`src/rtl/store_align.sv`:
```
// store_align: turns a BYTE/HALF/WORD store request into one or two
// word-aligned, lane-positioned write beats on a 32-bit memory bus, then
// pulses done (or fault for rejected requests) for exactly one cycle.
// Optional feature macro: STORE_MISALIGN_SPLIT_EN. When defined, misaligned
// stores are carried out, split into two beats when they cross a word.
// When undefined, misaligned HALF/WORD stores are rejected with fault.
module store_align #(
    parameter int WORD_SIZE = 32
) (
    input  logic                   clk,
    input  logic                   rst,
    input  logic                   req_valid,
    output logic                   req_ready,
    input  logic [WORD_SIZE-1:0]   req_addr,
    input  logic [WORD_SIZE-1:0]   req_data,
    input  logic [2:0]             req_sel,
    output logic                   bus_valid,
    input  logic                   bus_ready,
    output logic [WORD_SIZE-1:0]   bus_addr,
    output logic [WORD_SIZE-1:0]   bus_wdata,
    output logic [WORD_SIZE/8-1:0] bus_strb,
    output logic                   done,
    output logic                   fault
);

    localparam int SW = WORD_SIZE / 8;

    typedef enum logic [1:0] {
        S_IDLE  = 2'd0,
        S_BEAT0 = 2'd1,
        S_BEAT1 = 2'd2,
        S_RESP  = 2'd3
    } state_t;

    state_t                 r_state;
    state_t                 w_state_next;

    logic [WORD_SIZE-1:0]   r_addr;
    logic [WORD_SIZE-1:0]   r_data;
    logic [2:0]             r_sel;
    logic                   r_fault;

    logic                   w_accept;
    logic                   w_req_illegal;
    logic [1:0]             w_off;
    logic [WORD_SIZE-1:0]   w_data_sized;
    logic [2*SW-1:0]        w_size_mask;
    logic [2*SW-1:0]        w_mask;
    logic [2*WORD_SIZE-1:0] w_shifted;
    logic [WORD_SIZE-1:0]   w_base;
    logic                   w_has_high;

    assign w_accept = req_valid && (r_state == S_IDLE);

    // Classify the incoming request: unknown sizes are always rejected,
    // natural-alignment violations only when splitting is not built in.
    always_comb begin
        w_req_illegal = (req_sel > 3'd2);
`ifdef STORE_MISALIGN_SPLIT_EN
        w_req_illegal = w_req_illegal;
`else
        if ((req_sel == 3'd1) && req_addr[0])
            w_req_illegal = 1'b1;
        if ((req_sel == 3'd2) && (req_addr[1:0] != 2'b00))
            w_req_illegal = 1'b1;
`endif
    end

    // Capture the request on accept; the beats are derived from these copies
    // so bus outputs stay stable while the memory stalls.
    always_ff @(posedge clk or posedge rst) begin
        if (rst) begin
            r_addr  <= '0;
            r_data  <= '0;
            r_sel   <= '0;
            r_fault <= 1'b0;
        end else if (w_accept) begin
            r_addr  <= req_addr;
            r_data  <= req_data;
            r_sel   <= req_sel;
            r_fault <= w_req_illegal;
        end
    end

    // Lane math: trim data to its size, then shift data and mask by the
    // byte offset into a two-word window (low beat / high beat).
    always_comb begin
        w_off = r_addr[1:0];
        case (r_sel)
            3'd0: begin
                w_data_sized = WORD_SIZE'(r_data[7:0]);
                w_size_mask  = (2*SW)'(4'b0001);
            end
            3'd1: begin
                w_data_sized = WORD_SIZE'(r_data[15:0]);
                w_size_mask  = (2*SW)'(4'b0011);
            end
            3'd2: begin
                w_data_sized = r_data;
                w_size_mask  = (2*SW)'(4'b1111);
            end
            default: begin
                w_data_sized = '0;
                w_size_mask  = '0;
            end
        endcase
        w_mask     = w_size_mask << w_off;
        w_shifted  = {{WORD_SIZE{1'b0}}, w_data_sized} << {w_off, 3'b000};
        w_base     = {r_addr[WORD_SIZE-1:2], 2'b00};
        w_has_high = |w_mask[2*SW-1:SW];
    end

    // State register; reset abandons any store in flight without a pulse.
    always_ff @(posedge clk or posedge rst) begin
        if (rst)
            r_state <= S_IDLE;
        else
            r_state <= w_state_next;
    end

    // Next-state logic.
    always_comb begin
        w_state_next = r_state;
        case (r_state)
            S_IDLE: begin
                if (req_valid)
                    w_state_next = w_req_illegal ? S_RESP : S_BEAT0;
            end
            S_BEAT0: begin
                if (bus_ready)
                    w_state_next = w_has_high ? S_BEAT1 : S_RESP;
            end
            S_BEAT1: begin
                if (bus_ready)
                    w_state_next = S_RESP;
            end
            default: w_state_next = S_IDLE;
        endcase
    end

    // Outputs decoded from state; everything is zero outside the beats.
    always_comb begin
        req_ready = 1'b0;
        bus_valid = 1'b0;
        bus_addr  = '0;
        bus_wdata = '0;
        bus_strb  = '0;
        done      = 1'b0;
        fault     = 1'b0;
        case (r_state)
            S_IDLE: req_ready = 1'b1;
            S_BEAT0: begin
                bus_valid = 1'b1;
                bus_addr  = w_base;
                bus_wdata = w_shifted[WORD_SIZE-1:0];
                bus_strb  = w_mask[SW-1:0];
            end
            S_BEAT1: begin
                bus_valid = 1'b1;
                bus_addr  = w_base + WORD_SIZE'(4);
                bus_wdata = w_shifted[2*WORD_SIZE-1:WORD_SIZE];
                bus_strb  = w_mask[2*SW-1:SW];
            end
            default: begin
                done  = ~r_fault;
                fault = r_fault;
            end
        endcase
    end

endmodule

```
`config.mk`:
```
export PLATFORM = asap7
export DESIGN_NAME = store_align
export DESIGN_NICKNAME = d
export VERILOG_FILES = /design/src/rtl/store_align.sv
export SDC_FILE = /design/constraint.sdc
export NUM_CORES = 1
export LEC_CHECK = 0
export ABC_CLOCK_PERIOD_IN_PS = 690
export BUFFER_PORTS_ARGS = -buffer_cell BUFx2_ASAP7_75t_R
export CAP_MARGIN = 20
export CELL_PAD_IN_SITES_DETAIL_PLACEMENT = 1
export CELL_PAD_IN_SITES_GLOBAL_PLACEMENT = 2
export CORE_MARGIN = 1.2
export CORE_UTILIZATION = 35
export CORNER = BC
export DETAILED_ROUTE_END_ITERATION = 6
export PLACE_DENSITY = 0.86
export RECOVER_POWER = 25
export SLEW_MARGIN = 15
export SYNTH_ARGS = -nofsm -noshare
export SYNTH_HDL_FRONTEND = slang
export SYNTH_SLANG_ARGS = --single-unit
```
`constraint.sdc`:
```
# times in ps, capacitances in fF
create_clock -name clk -period 690 [get_ports clk]
set_input_delay 103.5 -clock clk [delete_from_list [all_inputs] [get_ports clk]]
set_output_delay 103.5 -clock clk [all_outputs]
set_load 2 [all_outputs]
```
Word level (Yosys, flattened, before mapping)
Index checks and enable logic that the tools add are counted.
W data, S select, Z words.
{"block": "totals", "reg_bits": 70, "input_bits": 71, "out_inout_bits": 72, "word_cells": 46}
{"block": "classes", "add_sub_neg": 1, "n_lt_le_gt_ge": 1, "n_eq_ne": 9, "shifts": 2, "n_mux": 17, "bitwise": 1, "n_reduce_logical": 10}
{"operator": "$pmux W32 S2", "count": 2}
{"operator": "$pmux W32 S3", "count": 1}
{"operator": "$shl A32 B5 Y64", "count": 1}
{"operator": "$add A32 B3 Y32 const B", "count": 1}
{"operator": "$pmux W4 S3", "count": 1}
{"operator": "$mux W2", "count": 4}
{"operator": "$pmux W4 S2", "count": 1}
{"operator": "$shl A8 B2 Y8", "count": 1}
{"operator": "$mux W1", "count": 7}
{"operator": "$eq A3 B1 Y1 const B", "count": 2}
{"operator": "$eq A3 B2 Y1 const B", "count": 2}
{"operator": "$ne A2 B2 Y1 const B", "count": 3}
{"operator": "$pmux W2 S3", "count": 1}
{"operator": "$reduce_or A4 Y1", "count": 1}
{"operator": "$gt A3 B2 Y1 const B", "count": 1}
{"operator": "$logic_and A1 B1 Y1", "count": 3}
{"operator": "$logic_not A3 Y1", "count": 1}
{"operator": "$reduce_and A3 Y1", "count": 1}
{"operator": "$reduce_or A3 Y1", "count": 1}
{"operator": "$eq A2 B1 Y1 const B", "count": 1}
{"operator": "$eq A2 B2 Y1 const B", "count": 1}
{"operator": "$logic_not A2 Y1", "count": 1}
{"operator": "$reduce_bool A2 Y1", "count": 1}
{"operator": "$reduce_or A2 Y1", "count": 1}
{"operator": "$not A1 Y1", "count": 1}

Logic depth before layout (Yosys ltp)
Gate-level depths: netlist of the first run.
{"block": "depth", "word_depth": 7, "ltp_mapped": 7, "depth_no_buf": 5}

Worst setup path before layout of the first run
OpenSTA, ideal clock, no wires.
{"block": "synth_path", "path_kind": "register -> output", "startpoint": "register r_addr[14]", "endpoint": "output port bus_addr[31]", "arrival_ps": 211.0, "required_time_ps": 586.5, "slack_ps": 375.5, "path_stages_with_launch": 7, "n_path_buf": 1, "path_cell_list": "DFFASRHQNx1 -> OR5x1 -> BUFx3 -> OR4x2 -> OR4x1 -> XOR2x2 -> AND2x4"}
{"block": "synth_via", "elab_chain_len": 2}
{"item": "from (decl)", "line": "38", "rtl": "logic [WORD_SIZE-1:0] r_addr;"}
{"item": "from (signal assigned)", "line": "78", "rtl": "r_addr <= req_addr;"}
{"item": "$add A32 B3 Y32", "line": "160", "rtl": "bus_addr = w_base + WORD_SIZE'(4);"}
{"item": "$pmux W32 S2", "line": "150", "rtl": "case (r_state)"}
{"item": "to (decl)", "line": "19", "rtl": "output logic [WORD_SIZE-1:0] bus_addr,"}
Every way passes these cells.

Worst setup path in the final report of the first run
{"block": "layout_path", "startpoint": "register r_state[0]", "endpoint": "output port bus_addr[26]"}
{"block": "layout_via", "elab_chain_len": 2, "elab_cells_between_ends": 3, "classes_between": "eq/ne (2); mux (1)"}
{"item": "from (decl)", "line": "35", "rtl": "state_t r_state;"}
{"item": "from (signal assigned)", "line": "118", "rtl": "r_state <= w_state_next;"}
{"item": "$eq A2 B2 Y1 / $eq A2 B1 Y1 (equally long branches)", "line": "150"}
{"item": "$pmux W32 S2 (*)", "line": "150"}
Every way passes the cells marked *; elsewhere a longest branch is shown, timed or not.

==> results of run 1 <==
-- layer usage --
metal | track usage, % | vias up | share of wire [%]
M5 | 3.30 | 2 | 4.8
M6 | 0 | 0 | 0.15
M4 | 4.31 | 80 | 14
M3 | 16.1 | 405 | 44
M2 | 19.3 | 3064 | 37
M1 | - | 2027 | -
M7 | 0 | - | 0
-- logic make-up after synthesis --
| family | Yosys count | share of synthesized area, % |
|---|---|---|
| compound gates | 171 | 29.1 |
| xor+xnor | 14 | 3.34 |
| buf+inv | 64 | 6.15 |
| flops | 70 | 39.5 |
| other cells | 2 | 0.130 |
| simple gates | 159 | 21.7 |
-- final cells by class --
type                       count  area (um^2)  share of cell area (%)
clock buffer                  12         1.56                    1.89
sequential                    70         26.5                    32.1
tie                           72         3.15                    3.81
tap                          100         2.92                    3.53
inverter                      27         1.18                    1.43
multi-input combinational    344         36.5                    44.1
timing repair buffer         143         10.5                    12.7
clock inverter                 4        0.321                   0.388
-- power by group --
group / internal [uW] / switching, uW
sequential: 270 / 112
clock: 60.3 / 58.6
combinational: 340 / 314
-- critical path, stage by stage, from the launching register on --
cell	delay [ps]
DFFASRHQNx1	67
INVx1	33
NAND2x1	27
NAND2x1	55
OA211x2	59
BUFx2	17
-- path summary, 6_finish.rpt --
path	startpoint	endpoint	slack (ps)	depth (start not counted)
setup reg to reg	r_state[1]$_DFFE_PP0P_	r_addr[0]$_DFFE_PP0P_	315	5
max in group asynchronous	rst	r_data[30]$_DFFE_PP0P_	480	4
hold reg to reg	r_fault$_DFFE_PP0P_	r_fault$_DFFE_PP0P_	51	2
min in group asynchronous	rst	r_addr[22]$_DFFE_PP0P_	64	2
hold / removal	r_fault$_DFFE_PP0P_	r_fault$_DFFE_PP0P_	51	2
setup / recovery	r_state[0]$_DFFE_PP0P_	bus_addr[26]	266	5
-- metrics by stage --
step / cell area, um^2 / hold slack (ps) / setup WS, ps / instances / power [uW]
final: 82.6 / 51.4 / 266 / 772 / 1160
after global routing: 82.6 / 52.8 / 252 / 772 / 1200
after CTS: 82.5 / 51.2 / 267 / 770 / 1160
after detailed placement: 80.6 / 50.7 / 322 / 754 / 1040
after global placement: 80.6 / 49.6 / 329 / 754 / 1030
after floorplan: 70.2 / 48.3 / 375 / 550 / 905
-- registers in the layout (all words and copies together), names as in the netlist --
name	flops
r_state	2
r_addr	32
r_data	32
r_sel	3
r_fault	1
-- synthesized netlist by cell type (7+ instances only) --
cell          n  share of area, %
NAND2x1      70               9.1
AO222x2      16               4.2
OR4x1        12               1.8
AO21x1       28               3.6
AO22x1        8               1.6
DFFASRHQNx1  70                40
OAI21x1      12               2.1
AND3x1       20               2.6
BUFx2        32               3.5
OR3x1        16               2.1
XOR2x2       13               3.1
OA21x2       76                12
NOR2x1        7              0.91
INVx1        27               1.8
OAI22x1      17               3.7
AND2x2       16               2.1
AO32x1        9               1.6
-- cells in the final DEF (no fill, tap or decap), drive strengths merged, types with 2 or more instances in the layout --
master | synthesis | layout
NAND2 | 70 | 70
BUF | 37 | 155
OR2 | 3 | 3
DFFASRHQN | 70 | 70
AO21 | 28 | 28
TIEHI | 1 | 70
NOR2 | 7 | 7
XOR2 | 13 | 13
OA211 | 3 | 3
OR5 | 3 | 3
AND3 | 21 | 21
OA21 | 76 | 76
AO22 | 8 | 8
OR3 | 19 | 19
OR4 | 14 | 14
TIELO | 1 | 2
AO222 | 16 | 16
AND2 | 19 | 19
AO32 | 9 | 9
OAI21 | 12 | 12
AOI21 | 2 | 2
OAI22 | 17 | 17
INV | 27 | 31
==> flow_summary_export.csv, run 1 <==
group,metric,value,unit
run_status,status,"finished clean",
yosys,ys_ff_latch,70,
clock_tree,clock_latency,47,ps
timing,tightestPinTransition,166,ps
floorplanning,pin_count,143,
yosys,postSynth.asyncResetShare,100,%
detailed_routing,drtPass1Iterations,4,
clock_tree,cts-resized-gates,0,
timing,tns,0,ps
timing,final.period_utilization,61.5,%
grt,grt.total_usage,8.73,%
timing,skew,2.70,ps
yosys,synth_cell_types,33,
critical_path,crit_path_end_kind,"output pin",
worst_hold_path,hold_path_class,"flip-flop to flip-flop",
pwr,leakage,0.0442,uW
clock_tree,htreeDepth,3,
clock_tree,cts-root-buf,"BUFx4",
floorplanning,coreArea,186,um^2
clock_tree,cts_sinks,70,
pwr,powerDensity,14000,nW/um^2
critical_path,required,587,ps
run,maxCapViolCount,0,
finish,drive_gt1_share,44.2,%
yosys,synth.avg_cell_area,0.140,um^2
pwr,peakVddDrop,2.56,mV
clock_tree,cts_made_buffers,9,
critical_path,crit_path_max_fanout,28,
floorplanning,die_area,264,um^2
yosys,yosysSeqAreaShare,39.5,%
floorplanning,die_h,16.3,um
clock_tree,clk_pin_slew,18,ps
detailed_routing,drc,0,
timing,rsz0062_at_grt,"false",
detailed_routing,wl_m2,713,um
placed_design,dp_hpwl,1460,um
finish,nFillCells,1243,
clock_tree,cts_tree,"done",
yosys,syn_inst,480,
placed_design,portBuffers,140,
finish,area_growth,23.0,%
timing,final_max_slew_viol_count,0,
grt,grt_pass1_vias,5272,
finish,utilization,44.4,%
clock_tree,holdBufCountCts,0,
detailed_routing,wl_m4,272,um
placed_design,gp_congestion,0.559,
detailed_routing,via_count,5578,
detailed_routing,drt.antenna.violating_nets,0,
finish,nets,738,
floorplanning,fp.dieW,16.3,um
detailed_routing,via_per_inst,7.23,
detailed_routing,wl,1940,um
detailed_routing,dr_wl_m3,855,um
critical_path,cp.arrival,321,ps
grt,grt_max_degree,71,
clock_tree,cts_setup_buffers,0,
finish,n_antenna_cell,0,
timing,slew_headroom,48.1,%
floorplanning,rows,50,
detailed_routing,wire_per_inst,2.51,um
critical_path,critical_path.startpoint_type,"flip-flop",
floorplanning,initial_core_util,36.1,%
timing,min_period,424,ps
critical_path,path_class,"flip-flop to output pin",
timing,hold_violations,0,
timing,finalSetupViolCount,0,
yosys,synthFlopType,"DFFASRHQNx1",
clock_tree,cts_buffer_depth,2,
yosys,yosysWarnings,1,
grt,grt_pass1_wl,2900,um
timing,max_freq,2.36,GHz
grt,grt_overflow,0,
detailed_routing,drt_iter0_drc,116,
yosys,syn_area,67.1,um^2
Note: power is estimated with default switching activity, not from simulation.
==> inputs of run 2 (changes only) <==
- ABC_CLOCK_PERIOD_IN_PS: 690 -> 370
- CORE_UTILIZATION: 35 -> 31
- PLACE_DENSITY: 0.86 -> 0.81
- clock period: 690 -> 370 ps (I/O delays scaled with it)
==> run 2 against run 1 <==
Effect of this change: sequential power rose by 83%; non-clock buffer count rose by 5; register-to-register slack got worse by 210 ps; clock skew fell by 0.47 ps; critical path type unchanged; highest routed layer is now M5; total power rose by 87%; flip-flop and latch count did not move.
==> flow_summary_export.csv, run 2 (synthesis results as in run 1) <==
group,metric,value,unit
placed_design,place_ws,62.0,ps
placed_design,portBuffers,140,
timing,final.period_utilization,97.3,%
grt,grt_pass1_vias,5249,
timing,rsz0062_at_grt,"false",
timing,min_period,360,ps
clock_tree,clock_latency,47,ps
timing,worst_slack,10.1,ps
finish,reg_top3,"r_addr x32, r_data x32, r_sel x3",
floorplanning,fp.dieW,17.1,um
timing,slew_headroom,42.7,%
floorplanning,die_area,293,um^2
detailed_routing,drtPass1Iterations,4,
critical_path,path_class,"flip-flop to output pin",
clock_tree,cts_buffer_depth,2,
finish,layout_commonest_cell,"BUFx2",
critical_path,r2r-start,"r_state[0]$_DFFE_PP0P_",
pwr,power,2170,uW
pwr,leakage,0.0455,uW
placed_design,gp_congestion,0.556,
grt,grt_overflow,0,
clock_tree,htreeDepth,3,
detailed_routing,drt_iter0_drc,126,
floorplanning,rows,53,
pwr,powerDensity,25900,nW/um^2
timing,final_max_slew_viol_count,0,
detailed_routing,drc,0,
timing,hold_violations,0,
grt,grt_max_degree,71,
floorplanning,coreArea,209,um^2
critical_path,cp.arrival,304,ps
run,maxCapViolCount,0,
floorplanning,pin_count,143,
clock_tree,cts-root-buf,"BUFx4",
finish,drive_gt1_share,45.0,%
clock_tree,cts_sinks,70,
timing,tns,0,ps
detailed_routing,dr_wl_m3,931,um
detailed_routing,wire_per_inst,2.51,um
floorplanning,die_h,17.1,um
finish,n_antenna_cell,0,
timing,finalSetupViolCount,0,
worst_hold_path,min_from,"req_data[31]",
clock_tree,clk_pin_slew,18,ps
critical_path,required,315,ps
detailed_routing,wl,1970,um
critical_path,crit_path_max_fanout,12,
critical_path,crit_start,"r_addr[2]$_DFFE_PP0P_",
detailed_routing,via_count,5680,
detailed_routing,wl_m2,736,um
timing,max_freq,2.78,GHz
detailed_routing,wl_m4,218,um
finish,design_area,83.6,um^2
detailed_routing,drt.antenna.violating_nets,0,
timing,skew,2.24,ps
clock_tree,cts_made_buffers,9,
grt,grt.total_usage,7.90,%
floorplanning,initial_core_util,32.1,%
grt,grt_pass1_wl,2970,um
run_status,status,"finished clean",
finish,area_growth,24.5,%
worst_hold_path,hold_path_class,"input pin to flip-flop",
placed_design,post_dp_cell_area,81.6,um^2
finish,final_cell_mix,"143 x BUFx2, 76 x OA21x2, 70 x DFFASRHQNx1, 70 x TIEHIx1, 68 x NAND2x1",
finish,nets,743,
timing,tightestPinTransition,183,ps
critical_path,crit_path_end_kind,"output pin",
detailed_routing,via_per_inst,7.26,
placed_design,dp_hpwl,1470,um
clock_tree,cts_tree,"done",
pwr,peakVddDrop,6.26,mV
critical_path,critical_path.startpoint_type,"flip-flop",
## run 2: cell count changes in the layout (fill, tap and decap cells not counted), sizes merged
cell	delta
BUF	+6
INV	-2
## run 2: per-layer routing
layer	global-route usage, %	share of wire [%]
M2	17.3	37
M3	15.4	47
M4	3.23	11
M5	2.70	4.0
M6	0	0
M7	0	0
## run 2: what timing repair did
item / in CTS / in global routing
endpoints found under the setup margin: 0 / 7
hold buffers: 0 / 0
gates resized for setup: 0 / 3
setup buffers: 0 / 0
## run 2: path summary, 6_finish.rpt
path,end,slack [ps],cells after the start
max in group asynchronous,r_state[1]$_DFFE_PP0P_,171,4
min in group asynchronous,r_addr[25]$_DFFE_PP0P_,48,2
worst max-delay path,bus_addr[27],10,6
worst min-delay path,r_data[31]$_DFFE_PP0P_,20,2
worst min register to register,r_addr[31]$_DFFE_PP0P_,51,2
worst max register to register,r_data[1]$_DFFE_PP0P_,106,5
## run 2: worst max-delay path: stages (launching register included)
cell and delay [ps]:
DFFASRHQNx1 61, OR3x2 38, OR4x1 54, OR3x2 43
OR3x1 27, AND3x1 14, BUFx2 15
## run 2: power breakdown
group / switching, uW / leakage, uW / internal (uW)
clock network: 106 / 0.00145 / 113
registers: 196 / 0.00865 / 503
logic: 603 / 0.0354 / 645
## run 2: metrics by stage
stage	hold slack (ps)	util [%]	cells
floorplan	48.3	-	550
global placement	49.3	38.9	765
detailed placement	50.4	38.9	765
CTS	18.2	39.8	780
global route	16.1	39.9	782
finish	19.7	39.9	782
## run 2: cell type report
| cell class | count | area, um^2 |
|---|---|---|
| clock buffers | 13 | 1.63 |
| clock inverters | 2 | 0.160 |
| fillers | 1322 | 126 |
| inverters | 27 | 1.20 |
| multi-input cells | 344 | 36.6 |
| flip-flops and latches | 70 | 26.5 |
| well taps | 106 | 3.09 |
| tie cells | 72 | 3.15 |
| repair buffers | 148 | 11.3 |
==> inputs of run 3 (changes only) <==
==> constraint.sdc (replaced) <==
# times in ps, capacitances in fF
create_clock -name clk -period 370 [get_ports clk]
set_input_delay 37 -clock clk [delete_from_list [all_inputs] [get_ports clk]]
set_output_delay 37 -clock clk [all_outputs]
set_load 2 [all_outputs]
==> run 3 against run 2 <==
Effect of this change: highest routed layer unchanged; combinational power barely moved; worst hold slack got worse by 17 ps; final area up 4.8%; register-to-register slack improved by 8 ps; critical path type unchanged; cell count rose by 8.2%; setup slack improved by 15 ps; count of clock-buffer cells in the layout down 3; clock power decreased by 9.2%; die area unchanged; non-clock buffer count rose by 63; sequential power increased by 1%; routed wire length up 0.92%.
==> flow_summary_export.csv, run 3 (synthesis results as in run 1) <==
group,metric,value,unit
run_status,status,"finished clean",
finish,drive_gt1_share,49.3,%
timing,slew_headroom,53.8,%
clock_tree,clock_latency,48,ps
finish,area_growth,30.5,%
detailed_routing,drt_iter0_drc,100,
grt,grtUsagem2,17.8,%
floorplanning,coreArea,209,um^2
floorplanning,die_area,293,um^2
clock_tree,cts-resized-gates,0,
detailed_routing,drtPass1Iterations,4,
pwr,leakage,0.0473,uW
clock_tree,htreeDepth,3,
timing,tightestPinTransition,148,ps
clock_tree,clk_pin_slew,19,ps
timing,final.period_utilization,93.2,%
detailed_routing,wire_per_inst,2.34,um
clock_tree,cts_buffer_depth,2,
clock_tree,cts_tree,"done",
finish,final_cell_mix,"204 x BUFx2, 76 x OA21x2, 70 x DFFASRHQNx1, 70 x TIEHIx1, 69 x NAND2x1",
timing,final_max_slew_viol_count,0,
floorplanning,initial_core_util,32.1,%
placed_design,place_ws,79.0,ps
finish,layout_commonest_cell,"BUFx2",
floorplanning,fp.dieW,17.1,um
critical_path,cp.arrival,308,ps
finish,reg_top3,"r_addr x32, r_data x32, r_sel x3",
critical_path,path_class,"flip-flop to output pin",
grt,top_usage_layer,"M2",
critical_path,critical_path.startpoint_type,"flip-flop",
pwr,powerDensity,24500,nW/um^2
critical_path,crit_path_max_fanout,25,
grt,grt_pass1_wl,3040,um
timing,min_period,345,ps
timing,rsz0062_at_grt,"false",
clock_tree,cts_sinks,70,
grt,grt_overflow,0,
floorplanning,die_h,17.1,um
timing,max_freq,2.90,GHz
floorplanning,rows,53,
placed_design,gp_congestion,0.544,
timing,skew,2.97,ps
detailed_routing,drc,0,
placed_design,dp_hpwl,1490,um
timing,tns,0,ps
detailed_routing,via_count,5877,
grt,grt_use_m4,2.44,%
grt,grt_pass1_vias,5651,
finish,nets,806,
detailed_routing,drt.antenna.violating_nets,0,
timing,worst_slack,25.2,ps
worst_hold_path,hold_path_class,"input pin to flip-flop",
pwr,peakVddDrop,5.71,mV
critical_path,crit_path_end_kind,"output pin",
clock_tree,cts_made_buffers,9,
timing,finalSetupViolCount,0,
finish,n_antenna_cell,0,
clock_tree,cts-root-buf,"BUFx4",
detailed_routing,wl,1980,um
detailed_routing,via_per_inst,6.95,
placed_design,portBuffers,140,
critical_path,required,333,ps
grt,grt_max_degree,71,
run,maxCapViolCount,0,
grt,grt_use_m3,16.0,%
timing,hold_violations,0,
grt,grt.total_usage,8.03,%
floorplanning,pin_count,143,
==> run 3: changes by cell type in the layout (fill, tap and decap cells not counted) <==
cell / previous run / this run
NAND2x1: 68 / 69
NOR2x2: 1 / 0
NOR2x1: 6 / 7
INVx4: 1 / 3
BUFx12: 2 / 0
INVx2: 1 / 0
BUFx3: 4 / 5
BUFx2: 143 / 204
INVx5: 0 / 2
BUFx24: 1 / 0
NAND2x2: 2 / 1
BUFx6f: 1 / 2
INVx1: 26 / 27
==> run 3: report_power, final <==
group	internal, uW	switching, uW	leakage, uW
clock	80.9	117	0.00124
combinational	653	591	0.0374
sequential	503	205	0.00865
total	1240	913	0.0473
==> run 3: cell type report <==
cell class	count	area [um^2]
tie cells	72	3.15
well taps	106	3.09
inverters	27	1.18
clock inverters	6	0.539
fillers	1359	122
repair buffers	211	15.6
multi-input cells	344	36.5
flip-flops and latches	70	26.5
clock buffers	10	1.09
==> run 3: final timing paths <==
path	slack, ps	cells after the start	from	to
hold / removal	3	2	req_sel[1]	r_sel[1]$_DFFE_PP0P_
setup reg to reg	113	5	r_state[1]$_DFFE_PP0P_	r_addr[22]$_DFFE_PP0P_
min in group asynchronous	20	4	rst	r_addr[20]$_DFFE_PP0P_
setup / recovery	25	5	r_state[0]$_DFFE_PP0P_	bus_addr[26]
max in group asynchronous	205	6	rst	r_data[30]$_DFFE_PP0P_
hold reg to reg	50	2	r_addr[31]$_DFFE_PP0P_	r_addr[31]$_DFFE_PP0P_
==> run 3: worst max-delay path, cell delays in order (launching register included) <==
cell         delay (ps)
DFFASRHQNx1          68
INVx1                34
NAND2x1              27
NAND2x1              51
OA211x2              55
BUFx2                17
==> run 3: through the flow <==
step | hold WS, ps | util (%) | area, um^2 | power, uW | std cells
CTS | 0.162 | 41.2 | 86.3 | 2160 | 827
detailed placement | 50.1 | 38.8 | 81.4 | 1950 | 766
floorplan | 41.9 | - | 70.2 | 1690 | 550
finish | 3.16 | 41.9 | 87.6 | 2150 | 846
global placement | 50.0 | 38.8 | 81.4 | 1930 | 766
global route | 0.0165 | 41.9 | 87.6 | 2230 | 846
==> run 3: timing repair <==
| item | in CTS | in global routing |
|---|---|---|
| setup buffers | 0 | 0 |
| hold buffers | 45 | 17 |
| hold endpoints to repair | 45 | 22 |
==> run 3: routing by layer <==
layer  vias to the layer above  wire length [um]
M1                        2163                 -
M6                           0                 0
M4                          67               182
M5                           0                83
M7                           -                 0
M2                        3278               761
M3                         369               955
